`src/rtl/router_ctrl.sv`:
```
// router_ctrl -- packet router control FSM.
// Decodes the destination address from the header, steers one-hot FIFO write
// enables, handles full/after-full/parity sequencing and waits for an empty
// destination FIFO before loading a new packet.
// Optional feature: define ROUTER_SOFT_RESET_TIMER_EN to build per-FIFO idle
// timers that soft-reset a FIFO nobody has read for TIMEOUT cycles. Without
// the macro soft_reset is tied low and no timers exist.
module router_ctrl #(
  parameter int TIMEOUT = 30
) (
  input  logic       clock,
  input  logic       resetn,
  input  logic       pkt_valid,
  input  logic [1:0] data_in,
  input  logic [2:0] fifo_full_in,
  input  logic [2:0] fifo_empty_in,
  input  logic [2:0] read_enb,
  input  logic       parity_done,
  input  logic       low_pkt_valid,
  output logic [2:0] write_enb,
  output logic [2:0] soft_reset,
  output logic       detect_add,
  output logic       lfd_state,
  output logic       ld_state,
  output logic       laf_state,
  output logic       full_state,
  output logic       rst_int_reg,
  output logic       busy,
  output logic       write_enb_reg,
  output logic       fifo_full
);

  typedef enum logic [2:0] {
    DECODE_ADDRESS,
    LOAD_FIRST_DATA,
    LOAD_DATA,
    LOAD_PARITY,
    FIFO_FULL_STATE,
    LOAD_AFTER_FULL,
    WAIT_TILL_EMPTY,
    CHECK_PARITY_ERROR
  } state_t;

  state_t     state;
  state_t     state_nxt;
  logic [1:0] addr;
  logic [1:0] addr_nxt;

  // Per-FIFO flags selected by the latched address (addr never holds 3)
  logic       sel_full;
  logic       sel_empty;
  logic       sel_srst;
  // Empty flag of the FIFO named by the incoming header
  logic       hdr_empty;

`ifdef ROUTER_SOFT_RESET_TIMER_EN
  localparam int CNT_W = (TIMEOUT > 2) ? $clog2(TIMEOUT + 1) : 2;

  logic [CNT_W-1:0] idle_cnt [3];

  // Idle-read timers: restart on empty or read, pulse soft_reset at TIMEOUT-1
  always_ff @(posedge clock or negedge resetn) begin
    if (!resetn) begin
      soft_reset <= 3'b000;
      for (int n = 0; n < 3; n++) begin
        idle_cnt[n] <= '0;
      end
    end else begin
      for (int n = 0; n < 3; n++) begin
        if (fifo_empty_in[n] || read_enb[n]) begin
          idle_cnt[n]   <= '0;
          soft_reset[n] <= 1'b0;
        end else if (idle_cnt[n] == CNT_W'(TIMEOUT - 1)) begin
          idle_cnt[n]   <= '0;
          soft_reset[n] <= 1'b1;
        end else begin
          idle_cnt[n]   <= idle_cnt[n] + 1'b1;
          soft_reset[n] <= 1'b0;
        end
      end
    end
  end
`else
  // Timers not built: read enables and TIMEOUT have no consumer
  logic unused_timer_inputs;

  assign soft_reset          = 3'b000;
  assign unused_timer_inputs = ^{read_enb, TIMEOUT[0]};
`endif

  // Select the full/empty/soft-reset flags of the latched destination
  always_comb begin
    sel_full  = 1'b0;
    sel_empty = 1'b0;
    sel_srst  = 1'b0;
    case (addr)
      2'd0: begin
        sel_full  = fifo_full_in[0];
        sel_empty = fifo_empty_in[0];
        sel_srst  = soft_reset[0];
      end
      2'd1: begin
        sel_full  = fifo_full_in[1];
        sel_empty = fifo_empty_in[1];
        sel_srst  = soft_reset[1];
      end
      2'd2: begin
        sel_full  = fifo_full_in[2];
        sel_empty = fifo_empty_in[2];
        sel_srst  = soft_reset[2];
      end
      default: begin
        sel_full  = 1'b0;
        sel_empty = 1'b0;
        sel_srst  = 1'b0;
      end
    endcase
  end

  // Select the empty flag of the FIFO addressed by the header byte
  always_comb begin
    hdr_empty = 1'b0;
    case (data_in)
      2'd0:    hdr_empty = fifo_empty_in[0];
      2'd1:    hdr_empty = fifo_empty_in[1];
      2'd2:    hdr_empty = fifo_empty_in[2];
      default: hdr_empty = 1'b0;
    endcase
  end

  assign fifo_full = sel_full;

  // State and destination address registers
  always_ff @(posedge clock or negedge resetn) begin
    if (!resetn) begin
      state <= DECODE_ADDRESS;
      addr  <= 2'd0;
    end else begin
      state <= state_nxt;
      addr  <= addr_nxt;
    end
  end

  // Next-state logic; a soft reset of the active FIFO abandons the packet
  always_comb begin
    state_nxt = state;
    addr_nxt  = addr;
    case (state)
      DECODE_ADDRESS: begin
        if (pkt_valid && (data_in != 2'd3)) begin
          addr_nxt  = data_in;
          state_nxt = hdr_empty ? LOAD_FIRST_DATA : WAIT_TILL_EMPTY;
        end
      end
      LOAD_FIRST_DATA: state_nxt = LOAD_DATA;
      LOAD_DATA: begin
        if (sel_full) begin
          state_nxt = FIFO_FULL_STATE;
        end else if (!pkt_valid) begin
          state_nxt = LOAD_PARITY;
        end
      end
      LOAD_PARITY: state_nxt = CHECK_PARITY_ERROR;
      FIFO_FULL_STATE: begin
        if (!sel_full) begin
          state_nxt = LOAD_AFTER_FULL;
        end
      end
      LOAD_AFTER_FULL: begin
        if (parity_done) begin
          state_nxt = DECODE_ADDRESS;
        end else if (low_pkt_valid) begin
          state_nxt = LOAD_PARITY;
        end else begin
          state_nxt = LOAD_DATA;
        end
      end
      WAIT_TILL_EMPTY: begin
        if (sel_empty) begin
          state_nxt = LOAD_FIRST_DATA;
        end
      end
      CHECK_PARITY_ERROR: begin
        state_nxt = sel_full ? FIFO_FULL_STATE : DECODE_ADDRESS;
      end
      default: state_nxt = DECODE_ADDRESS;
    endcase
    if (sel_srst && (state != DECODE_ADDRESS)) begin
      state_nxt = DECODE_ADDRESS;
    end
  end

  // Moore state decodes
  always_comb begin
    detect_add    = 1'b0;
    lfd_state     = 1'b0;
    ld_state      = 1'b0;
    laf_state     = 1'b0;
    full_state    = 1'b0;
    rst_int_reg   = 1'b0;
    write_enb_reg = 1'b0;
    busy          = 1'b1;
    case (state)
      DECODE_ADDRESS: begin
        detect_add = 1'b1;
        busy       = 1'b0;
      end
      LOAD_FIRST_DATA: lfd_state = 1'b1;
      LOAD_DATA: begin
        ld_state      = 1'b1;
        write_enb_reg = 1'b1;
        busy          = 1'b0;
      end
      LOAD_PARITY: write_enb_reg = 1'b1;
      FIFO_FULL_STATE: full_state = 1'b1;
      LOAD_AFTER_FULL: begin
        laf_state     = 1'b1;
        write_enb_reg = 1'b1;
      end
      CHECK_PARITY_ERROR: rst_int_reg = 1'b1;
      default: busy = 1'b1;
    endcase
  end

  // One-hot write enable toward the latched destination FIFO
  always_comb begin
    write_enb = 3'b000;
    if (write_enb_reg) begin
      case (addr)
        2'd0:    write_enb = 3'b001;
        2'd1:    write_enb = 3'b010;
        2'd2:    write_enb = 3'b100;
        default: write_enb = 3'b000;
      endcase
    end
  end

endmodule

```
`config.mk`:
```
export PLATFORM = asap7
export DESIGN_NAME = router_ctrl
export DESIGN_NICKNAME = d
export VERILOG_FILES = /design/src/rtl/router_ctrl.sv
export SDC_FILE = /design/constraint.sdc
export NUM_CORES = 1
export LEC_CHECK = 0
export BUFFER_PORTS_ARGS = -buffer_cell BUFx2_ASAP7_75t_R
export CAP_MARGIN = 20
export CORE_MARGIN = 2
export CORE_UTILIZATION = 48
export CORNER = BC
export CTS_BUF_LIST = BUFx4_ASAP7_75t_R BUFx8_ASAP7_75t_R
export CTS_CLUSTER_SIZE = 20
export DETAILED_ROUTE_END_ITERATION = 8
export GPL_TIMING_DRIVEN = 0
export PLACE_DENSITY_LB_ADDON = 0.25
export SLEW_MARGIN = 40
export SYNTH_ARGS = -nofsm -noshare
export SYNTH_HDL_FRONTEND = slang
export SYNTH_SLANG_ARGS = --single-unit
export TNS_END_PERCENT = 100
```
`constraint.sdc`:
```
# times in ps, capacitances in fF
create_clock -name clock -period 210 [get_ports clock]
set_clock_uncertainty 5 [all_clocks]
set_input_delay 10.5 -clock clock [delete_from_list [all_inputs] [get_ports clock]]
set_output_delay 10.5 -clock clock [all_outputs]
set_load 2 [all_outputs]
```
==> flow_metrics.py, run 1 <==
metrics = {
    "layout": {
        "stdcell_area_sq_um": 11.9,
        "multiInputGateArea_sq_um": 4.88,
        "antenna_cells": 0,
        "drive_gt1_frac": 0.483,
        "regArea_sq_um": 1.90,
        "fill_cells": 93,
        "finalNetCount": 133,
        "area_delta_synth_final_pct": 48.2,
    },
    "floorplanning": {
        "fp-row-count": 14,
        "ioPinCount": 31,
        "start_util": 0.531,
        "die_h_um": 8.09,
        "core_sq_um": 15.1,
        "dieArea_sq_um": 65.4,
        "die_w_um": 8.09,
    },
    "global_routing": {
        "grt_use_total": 0.0373,
        "grt_overflow": 0,
        "grt_pass1_vias": 738,
        "grt_max_degree": 11,
        "grt_pass1_wl_um": 323,
    },
    "critical_path": {
        "worst_path_max_delay_cell": "DFFASRHQNx1",
        "rr_worst_depth": 7,
        "worstPathMaxFanout": 7,
        "required_ps": 225,
        "worst-r2r-setup-slack_ps": 6,
        "crit_top_cell": "AO21x1",
        "cp-start-kind": "flop",
        "crit_arrival_ps": 219,
        "crit_type": "reg -> reg",
        "endpoint_kind": "flop",
        "reg2reg_to": "state[2]",
        "r2r_start": "addr[1]",
        "crit_chain": "AND2x2 -> AO21x1 -> AO21x1 -> BUFx6f -> OR4x1 -> AND4x2 -> AOI22x1",
        "crit_path_max_incr_delay_ps": 54,
    },
    "routing": {
        "antenna_left": 0,
        "drt_pass1_iterations": 2,
        "wire_per_inst_um": 1.40,
        "m2_length_um": 67,
        "drtIter0Drc": 13,
        "routed_wl_um": 201,
        "m3_length_um": 90,
        "top_layer": "M5",
        "vias": 782,
        "wl_m4_um": 24,
        "drc": 0,
        "vias_per_cell": 5.43,
    },
    "clocking": {
        "cts_made_buffers": 3,
        "worst_setup_hold_path_clk_slew_ps": 9,
        "clock_sinks": 5,
        "root_buffer": "BUFx4",
        "clockBufferDepth": 2,
        "cts-htree-levels": 1,
        "clk_latency_ps": 34,
        "cts_tree": "built",
    },
    "synth": {
        "ys_dominant_reg_cell": "DFFASRHQNx1",
        "ys_ff_latch": 5,
        "synthesis.area_sq_um": 8.02,
        "synth-seq-area-share": 0.236,
        "ys_types": 24,
        "postSynthAreaPerCell_sq_um": 0.107,
        "ys.warnings.count": 1,
        "syn_inst": 75,
        "async_reset_ff_frac": 1.00,
    },
    "job": {
        "max_cap_violations": 0,
    },
    "timing": {
        "tightest_slew_ps": 41.9,
        "hold_viol_final": 0,
        "setup_viol": 0,
        "worst_slew_margin_rel": 0.869,
        "min_period_ps": 204,
        "max_freq_mhz": 4900,
        "tns_ps": 0,
        "slew_viol_final": 0,
        "rsz0062_at_grt": "no",
        "finalCritPeriodShare": 0.972,
    },
    "pwr": {
        "power_density_nw_per_um2": 45500,
        "irDropWorstVdd_v": 0.00933,
        "p_leak_nw": 6.64,
    },
    "placed_design": {
        "dp_hpwl_um": 168,
        "routabilityCongestion": 0.507,
        "port_buffers": 24,
        "dpl_cell_area_sq_um": 10.8,
    },
    "min_path": {
        "hp-class": "in -> async",
    },
    "run_status": {
        "outcome": "complete, no violations",
    },
}
-- report_power, final --
part / switching [W] / internal, W / total, W / leakage, nW
logic: 0.000198 / 0.000198 / 0.000396 / 5.76
clock network: 0.0000154 / 0.0000450 / 0.0000604 / 0.304
registers: 0.0000188 / 0.0000649 / 0.0000837 / 0.577
-- through the flow --
step	util	power [W]	std cells	hold slack (ps)	setup slack [ps]
floorplan	-	0.000386	81	-11.4	15.0
global route	0.787	0.000562	144	1.51	0.389
finish	0.787	0.000540	144	0.760	5.78
global placement	0.718	0.000458	133	5.60	7.48
CTS	0.776	0.000529	143	1.11	2.80
detailed placement	0.718	0.000461	133	6.28	7.16
-- sequential cells by signal, summed over array words and instances, names as in the netlist --
register and flops:
state 3, addr 2
-- synthesized netlist by cell type, types with 2 or more instances --
| cell type | number | share of area |
|---|---|---|
| OA21x2 | 4 | 0.051 |
| AOI22x1 | 2 | 0.036 |
| NAND2x1 | 5 | 0.055 |
| AO21x1 | 8 | 0.087 |
| INVx1 | 11 | 0.060 |
| DFFASRHQNx1 | 5 | 0.24 |
| BUFx2 | 6 | 0.055 |
| OR3x1 | 6 | 0.065 |
| AND3x1 | 11 | 0.12 |
| AND2x2 | 3 | 0.033 |
-- final cells by class --
class / instances / share of cell area
tie: 8 / 0.0294
timing repair buffer: 31 / 0.193
buffer: 8 / 0.0626
tap: 28 / 0.0687
inverter: 11 / 0.0417
multi-input combinational: 49 / 0.411
clock buffer: 4 / 0.0344
sequential: 5 / 0.160
-- critical path: cells and delay by family, from the launching register on --
family | cells | cell delay (ps)
flip-flops | 1 | 54
AO/OA/AOI/OAI | 3 | 40
buffers and inverters | 1 | 14
AND/OR/NAND/NOR | 3 | 75
-- cell usage in the layout (no fill, tap or decap) --
cell type and instances:
AND2x2 3, AND3x1 11, AND3x2 1, AND4x2 1
AO21x1 8, AOI211x1 1, AOI221x1 1, AOI22x1 2
BUFx2 34, BUFx3 3, BUFx4 4, BUFx6f 2
DFFASRHQNx1 5, INVx1 10, INVx2 1, MAJx2 1
NAND2x1 5, NAND2x2 1, NOR2x1 1, OA211x2 1
OA21x2 4, OAI21x1 1, OR3x1 6, OR4x1 1
TIEHIx1 5, TIELOx1 3
-- worst max-delay path by stage --
stage	startpoint	endpoint	slack, ps
global route	state[1]	write_enb[1]	0.4
detailed placement	addr[1]	state[2]	7
global placement	addr[1]	state[2]	7
CTS	state[2]	write_enb[1]	3
finish	addr[1]	state[2]	6
floorplan	addr[1]	state[2]	15
-- layer usage --
layer	GRT usage	vias to the layer above
M5	0.0270	0
M3	0.0710	52
M4	0.0161	17
M1	-	324
M2	0.0688	389
M6	0	0
M7	0	-
-- logic make-up (layout without fill, tap and decap cells) --
group,after synthesis,after routing,share of synthesized area
other,2,8,0.0109
and+or+nand+nor,30,30,0.342
AOI/OAI and AO/OA,18,18,0.251
adders and majority gates,1,1,0.0164
buffers and inverters,19,54,0.144
DFF,5,5,0.236
-- repair_timing --
| action | 4_1_cts | 5_1_grt |
|---|---|---|
| gates resized for setup | 1 | 3 |
| hold buffers | 5 | 0 |
| hold endpoints to repair | 7 | 0 |
| endpoints found under the setup margin | 3 | 3 |
| setup buffers | 1 | 1 |
Power figures use the tool's default switching activity.
==> run 2, diff against run 1 <==
--- a/config.mk
+++ b/config.mk
@@ -5,15 +5,19 @@
 export SDC_FILE = /design/constraint.sdc
 export NUM_CORES = 1
 export LEC_CHECK = 0
+export ABC_AREA = 1
 export BUFFER_PORTS_ARGS = -buffer_cell BUFx2_ASAP7_75t_R
 export CAP_MARGIN = 20
+export CELL_PAD_IN_SITES_DETAIL_PLACEMENT = 0
+export CELL_PAD_IN_SITES_GLOBAL_PLACEMENT = 2
 export CORE_MARGIN = 2
-export CORE_UTILIZATION = 48
+export CORE_UTILIZATION = 32
 export CORNER = BC
 export CTS_BUF_LIST = BUFx4_ASAP7_75t_R BUFx8_ASAP7_75t_R
 export CTS_CLUSTER_SIZE = 20
 export DETAILED_ROUTE_END_ITERATION = 8
 export GPL_TIMING_DRIVEN = 0
+export HOLD_SLACK_MARGIN = 2.0
 export PLACE_DENSITY_LB_ADDON = 0.25
 export SLEW_MARGIN = 40
 export SYNTH_ARGS = -nofsm -noshare
==> run 2 against run 1 <==
Against the previous run:
- final cell count increased by 40%
- critical path type is now reg -> out
- sequential share of layout area down 5.4 points
- wire length increased by 24%
- highest routed layer unchanged
- hold slack better by 2.5 ps
- critical path depth is 1 lower
- final area grew 51%
- first-iteration DRC count shrank 77%
- clock power down 2%
- combinational power up 61%
- utilization shrank 31 points
==> flow_metrics.py, run 2 <==
metrics = {
    "run_status": {
        "outcome": "complete, no violations",
    },
    "routing": {
        "drtIter0Drc": 3,
        "vias_per_cell": 4.59,
        "drt_pass1_iterations": 2,
        "vias": 923,
        "wire_per_inst_um": 1.24,
        "antenna_left": 0,
        "routed_wl_um": 250,
        "drc": 0,
    },
    "clocking": {
        "clock_sinks": 5,
        "worst_setup_hold_path_clk_slew_ps": 8,
        "cts_made_buffers": 3,
        "cts-htree-levels": 1,
        "clockBufferDepth": 2,
        "root_buffer": "BUFx4",
        "cts_tree": "built",
        "clk_latency_ps": 33,
    },
    "placed_design": {
        "dp_hpwl_um": 231,
        "port_buffers": 24,
        "dpl_cell_area_sq_um": 16.1,
        "place_ws_ps": 25.6,
        "routabilityCongestion": 0.477,
    },
    "floorplanning": {
        "fp-row-count": 22,
        "die_w_um": 10.3,
        "start_util": 0.345,
        "die_h_um": 10.3,
        "core_sq_um": 37.2,
        "dieArea_sq_um": 107,
        "ioPinCount": 31,
    },
    "synth": {
        "ys_top_cells_by_area": "DFFASRHQNx1, NOR2x1, NAND3x2",
        "postSynthAreaPerCell_sq_um": 0.121,
        "ys_types": 29,
        "ys_dominant_reg_cell": "DFFASRHQNx1",
        "synthesis.area_sq_um": 12.8,
        "yosys.area.top_type": "DFFASRHQNx1",
        "synth.most_common_cell": "NOR2x1",
        "ys.warnings.count": 1,
        "syn_inst": 106,
        "async_reset_ff_frac": 1.00,
        "ys_ff_latch": 5,
        "synth.top_cell.area_share": 0.148,
        "synthTopCellsByCount": "NOR2x1, NAND2x1, INVx1, OAI21x1, NOR2x2",
        "synth-seq-area-share": 0.148,
    },
    "layout": {
        "drive_gt1_frac": 0.522,
        "largest-register": "state",
        "final_common_cell": "BUFx2",
        "final_cell_mix": "BUFx2, NOR2x1, NAND2x1",
        "antenna_cells": 0,
        "largest_reg_flops": 3,
        "finalNetCount": 174,
        "stdcell_area_sq_um": 17.9,
        "area_delta_synth_final_pct": 39.5,
        "reg.largest.list": "state (3), addr (2)",
    },
    "min_path": {
        "hp-class": "in -> reg",
    },
    "critical_path": {
        "reg2reg_to": "state[1]",
        "crit_path_end": "write_enb[2]",
        "crit_type": "reg -> out",
        "worst-r2r-setup-slack_ps": 25,
        "cp-startpoint": "state[1]",
        "crit_arrival_ps": 188,
        "required_ps": 195,
        "cp-start-kind": "flop",
        "rr_worst_depth": 8,
        "endpoint_kind": "output pin",
        "r2r_start": "state[1]",
        "worstPathMaxFanout": 4,
    },
    "timing": {
        "setup_slack_ps": 6.65,
        "hold_viol_final": 0,
        "tightest_slew_ps": 53.9,
        "worst_slew_margin_rel": 0.832,
        "tns_ps": 0,
        "rsz0062_at_grt": "no",
        "max_freq_mhz": 4920,
        "setup_viol": 0,
        "finalCritPeriodShare": 0.968,
        "min_period_ps": 203,
        "slew_viol_final": 0,
    },
    "pwr": {
        "p_leak_nw": 11.0,
        "irDropWorstVdd_v": 0.0105,
        "power_density_nw_per_um2": 43700,
    },
    "global_routing": {
        "grt_pass1_wl_um": 419,
        "grt_use_total": 0.0298,
        "grt_pass1_vias": 957,
        "grt_overflow": 0,
        "grt_max_degree": 10,
    },
    "job": {
        "max_cap_violations": 0,
    },
}
==> run 2: changes by cell type after synthesis, sizes merged, moves of 3 or more <==
cell | previous run | this run
OA21 | 4 | 1
OR3 | 6 | 0
NAND2 | 6 | 16
OAI21 | 1 | 7
NOR2 | 1 | 21
INV | 11 | 18
AOI21 | 0 | 5
AO21 | 8 | 5
AND3 | 12 | 4
NAND3 | 0 | 6
==> run 2: worst max-delay path, cell delays in order, from the launching register on <==
cell	delay (ps)
DFFASRHQNx1	61
NAND2x1	26
INVx3	7
AO21x1	18
BUFx6f	13
AND2x2	14
BUFx2	14
==> run 2: stage by stage <==
stage                util  total power (W)  cells  hold slack (ps)
finish              0.481         0.000782    201             3.26
global route        0.481         0.000817    201             3.54
CTS                 0.462         0.000756    193             3.77
detailed placement  0.433         0.000689    180             6.99
global placement    0.433         0.000688    180             5.90
floorplan               -         0.000601    112            -11.4
==> run 2: final cells by class <==
| cell class | count | area, sq um |
|---|---|---|
| Tie cell | 8 | 0.350 |
| Multi-Input combinational cell | 72 | 8.47 |
| Sequential cell | 5 | 1.90 |
| Tap cell | 44 | 1.28 |
| Inverter | 18 | 1.11 |
| Buffer | 9 | 1.27 |
| Clock buffer | 4 | 0.408 |
| Fill cell | 244 | 19.3 |
| Timing Repair Buffer | 41 | 3.12 |
==> run 2: logic make-up after synthesis <==
kind of cell / synth area share
simple gates: 0.486
buf+inv: 0.185
compound gates: 0.174
flops: 0.148
other cells: 0.00682
==> run 2: how the worst min path moves through the flow <==
stage                     from       to  cells after the start
floorplan               resetn  addr[0]                      0
global placement        resetn  addr[0]                      1
detailed placement      resetn  addr[0]                      1
CTS                 data_in[0]  addr[0]                      3
global route        data_in[1]  addr[1]                      3
finish              data_in[1]  addr[1]                      3
==> run 2: per-layer routing <==
layer | vias up | wire (um) | GRT usage
M7 | - | 0 | 0
M1 | 411 | - | -
M4 | 16 | 11 | 0.00929
M5 | 0 | 14 | 0.0130
M6 | 0 | 0 | 0
M2 | 463 | 98 | 0.0574
M3 | 33 | 126 | 0.0639
==> run 2: power breakdown <==
part / internal, W / switching, W / total [W]
Combinational: 0.000287 / 0.000351 / 0.000637
Sequential: 0.0000657 / 0.0000195 / 0.0000852
Clock: 0.0000449 / 0.0000141 / 0.0000591
Total: 0.000397 / 0.000384 / 0.000782
==> run 2: what timing repair did <==
action | CTS | global route
setup buffers | 1 | 8
pin swaps | 0 | 0
gates resized for setup | 0 | 0
endpoints found under the hold margin | 10 | 0
hold buffers | 8 | 0
endpoints found under the setup margin | 3 | 3
==> run 3, diff against run 2 <==
--- a/config.mk
+++ b/config.mk
@@ -16,7 +16,6 @@
 export CTS_BUF_LIST = BUFx4_ASAP7_75t_R BUFx8_ASAP7_75t_R
 export CTS_CLUSTER_SIZE = 20
 export DETAILED_ROUTE_END_ITERATION = 8
-export GPL_TIMING_DRIVEN = 0
 export HOLD_SLACK_MARGIN = 2.0
 export PLACE_DENSITY_LB_ADDON = 0.25
 export SLEW_MARGIN = 40
==> run 3 against run 2 <==
Against the previous run:
- global-route usage rose by 0.13 points
- sequential power fell by 5.6%
- power fell by 7.4%
- first-iteration DRC count fell by 100%
- critical path type unchanged
==> flow_metrics.py, run 3 (same netlist as run 2, synthesis figures left out) <==
metrics = {
    "pwr": {
        "p_comb_frac": 0.807,
        "irDropWorstVdd_v": 0.00864,
        "power.share.sequential": 0.111,
        "switchingPower_w": 0.000378,
        "sw_frac_of_total": 0.522,
        "power_density_nw_per_um2": 43300,
        "p_int_w": 0.000346,
        "clock_power_share": 0.082,
        "p_leak_nw": 9.56,
    },
    "global_routing": {
        "grt_max_degree": 10,
        "grt_use_total": 0.0311,
        "grt_overflow": 0,
        "grt_pass1_vias": 936,
        "grt_pass1_wl_um": 431,
    },
    "floorplanning": {
        "die_h_um": 10.3,
        "start_util": 0.345,
        "fp-row-count": 22,
        "ioPinCount": 31,
        "die_w_um": 10.3,
        "core_sq_um": 37.2,
        "dieArea_sq_um": 107,
    },
    "layout": {
        "fill_cells": 219,
        "largest-register": "state",
        "fin_util": 0.449,
        "antenna_cells": 0,
        "final_cell_mix": "BUFx2, NOR2x1, NAND2x1",
        "final_common_cell": "BUFx2",
        "drive_gt1_frac": 0.497,
        "area_delta_synth_final_pct": 30.3,
        "final_cells": 193,
        "finalNetCount": 166,
        "largest_reg_flops": 3,
        "reg.largest.list": "state (3), addr (2)",
    },
    "routing": {
        "routed_wl_um": 262,
        "antenna_left": 0,
        "drtIter0Drc": 0,
        "drc": 0,
        "m2_length_um": 95,
        "vias": 948,
        "drt_pass1_iterations": 1,
        "wire_per_inst_um": 1.36,
        "wl_m4_um": 16,
        "vias_per_cell": 4.91,
        "top_layer": "M5",
        "m3_length_um": 135,
    },
    "critical_path": {
        "worstPathMaxFanout": 4,
        "cp-start-kind": "flop",
        "crit_type": "reg -> out",
        "endpoint_kind": "output pin",
        "crit_arrival_ps": 178,
        "cp-startpoint": "state[2]",
        "crit_path_max_incr_delay_ps": 46,
        "worst_path_max_delay_cell": "DFFASRHQNx1",
        "r2r_start": "state[2]",
        "crit_chain": "NOR2x1 -> NAND2x1 -> INVx3 -> AO21x1 -> AND2x2 -> BUFx2",
        "required_ps": 195,
    },
    "timing": {
        "slew_viol_final": 0,
        "finalCritPeriodShare": 0.920,
        "max_freq_mhz": 5180,
        "holdWs_ps": 3.33,
        "tightest_slew_ps": 37.4,
        "worst_slew_margin_rel": 0.883,
        "tns_ps": 0,
        "rsz0062_at_grt": "no",
        "hold_viol_final": 0,
        "setup_viol": 0,
        "min_period_ps": 193,
    },
    "clocking": {
        "clockBufferDepth": 2,
        "ctsResizeCount": 0,
        "clock_sinks": 5,
        "worst_setup_hold_path_clk_slew_ps": 8,
        "cts-htree-levels": 1,
        "clk_latency_ps": 33,
        "root_buffer": "BUFx4",
        "cts_tree": "built",
        "cts_made_buffers": 3,
    },
    "min_path": {
        "hp-class": "in -> reg",
        "hp-start": "data_in[1]",
    },
    "placed_design": {
        "dp_cells": 176,
        "dp_hpwl_um": 228,
        "routabilityCongestion": 0.475,
        "port_buffers": 24,
    },
    "run_status": {
        "outcome": "complete, no violations",
    },
    "job": {
        "max_cap_violations": 0,
    },
}
[run 3: cell types whose count changed in the layout (fill, tap and decap cells not counted)]
cell	change
BUFx3	+1
BUFx10	-1
BUFx6f	-4
BUFx12f	-1
BUFx2	-3
[run 3: final cells by class]
| class | count | area [sq um] | share of cell area |
|---|---|---|---|
| tap | 44 | 1.28 | 0.0767 |
| multi-input combinational | 72 | 8.47 | 0.507 |
| sequential | 5 | 1.90 | 0.113 |
| clock buffer | 4 | 0.408 | 0.0244 |
| tie | 8 | 0.350 | 0.0209 |
| timing repair buffer | 42 | 3.21 | 0.192 |
| inverter | 18 | 1.11 | 0.0663 |
[run 3: layer usage]
metal / up-vias / track usage
M1: 395 / -
M5: 0 / 0.0137
M6: 0 / 0
M3: 39 / 0.0639
M4: 21 / 0.0108
M2: 493 / 0.0619
M7: - / 0
[run 3: final timing paths]
check | depth (start not counted) | endpoint | slack [ps]
worst max-delay path | 6 | write_enb[2] | 17
worst min-delay path | 3 | addr[1] | 3
worst max register to register | 8 | state[1] | 23
worst min register to register | 3 | addr[0] | 67
max in group asynchronous | 5 | state[1] | 176
min in group asynchronous | 5 | addr[1] | 13
[run 3: power groups by stage]
stage	Sequential, W	Combinational, W	Clock, W
floorplan	0.0000846	0.000516	0
global placement	0.0000957	0.000544	0
detailed placement	0.0000960	0.000545	0
CTS	0.0000856	0.000571	0.0000598
global route	0.0000816	0.000616	0.0000611
finish	0.0000804	0.000584	0.0000594
[run 3: worst max-delay path: cells and delay by family, from the launching register on]
family,cells,cell delay (ps)
compound gates,1,22
buf+inv,2,22
flops,1,46
simple gates,3,53
[run 3: metrics by stage]
step | total power [W] | setup slack (ps) | cell area, sq um
finish | 0.000724 | 16.8 | 16.7
global route | 0.000758 | 8.67 | 16.7
CTS | 0.000717 | 2.15 | 16.5
detailed placement | 0.000641 | 24.7 | 15.3
global placement | 0.000639 | 24.9 | 15.3
floorplan | 0.000601 | 30.2 | 13.1
[run 3: repair_timing]
| item | 4_1_cts | 5_1_grt |
|---|---|---|
| setup buffers | 2 | 3 |
| setup endpoints to repair | 1 | 1 |
| gates cloned | 0 | 0 |
| hold buffers | 8 | 0 |
| endpoints found under the hold margin | 10 | 0 |
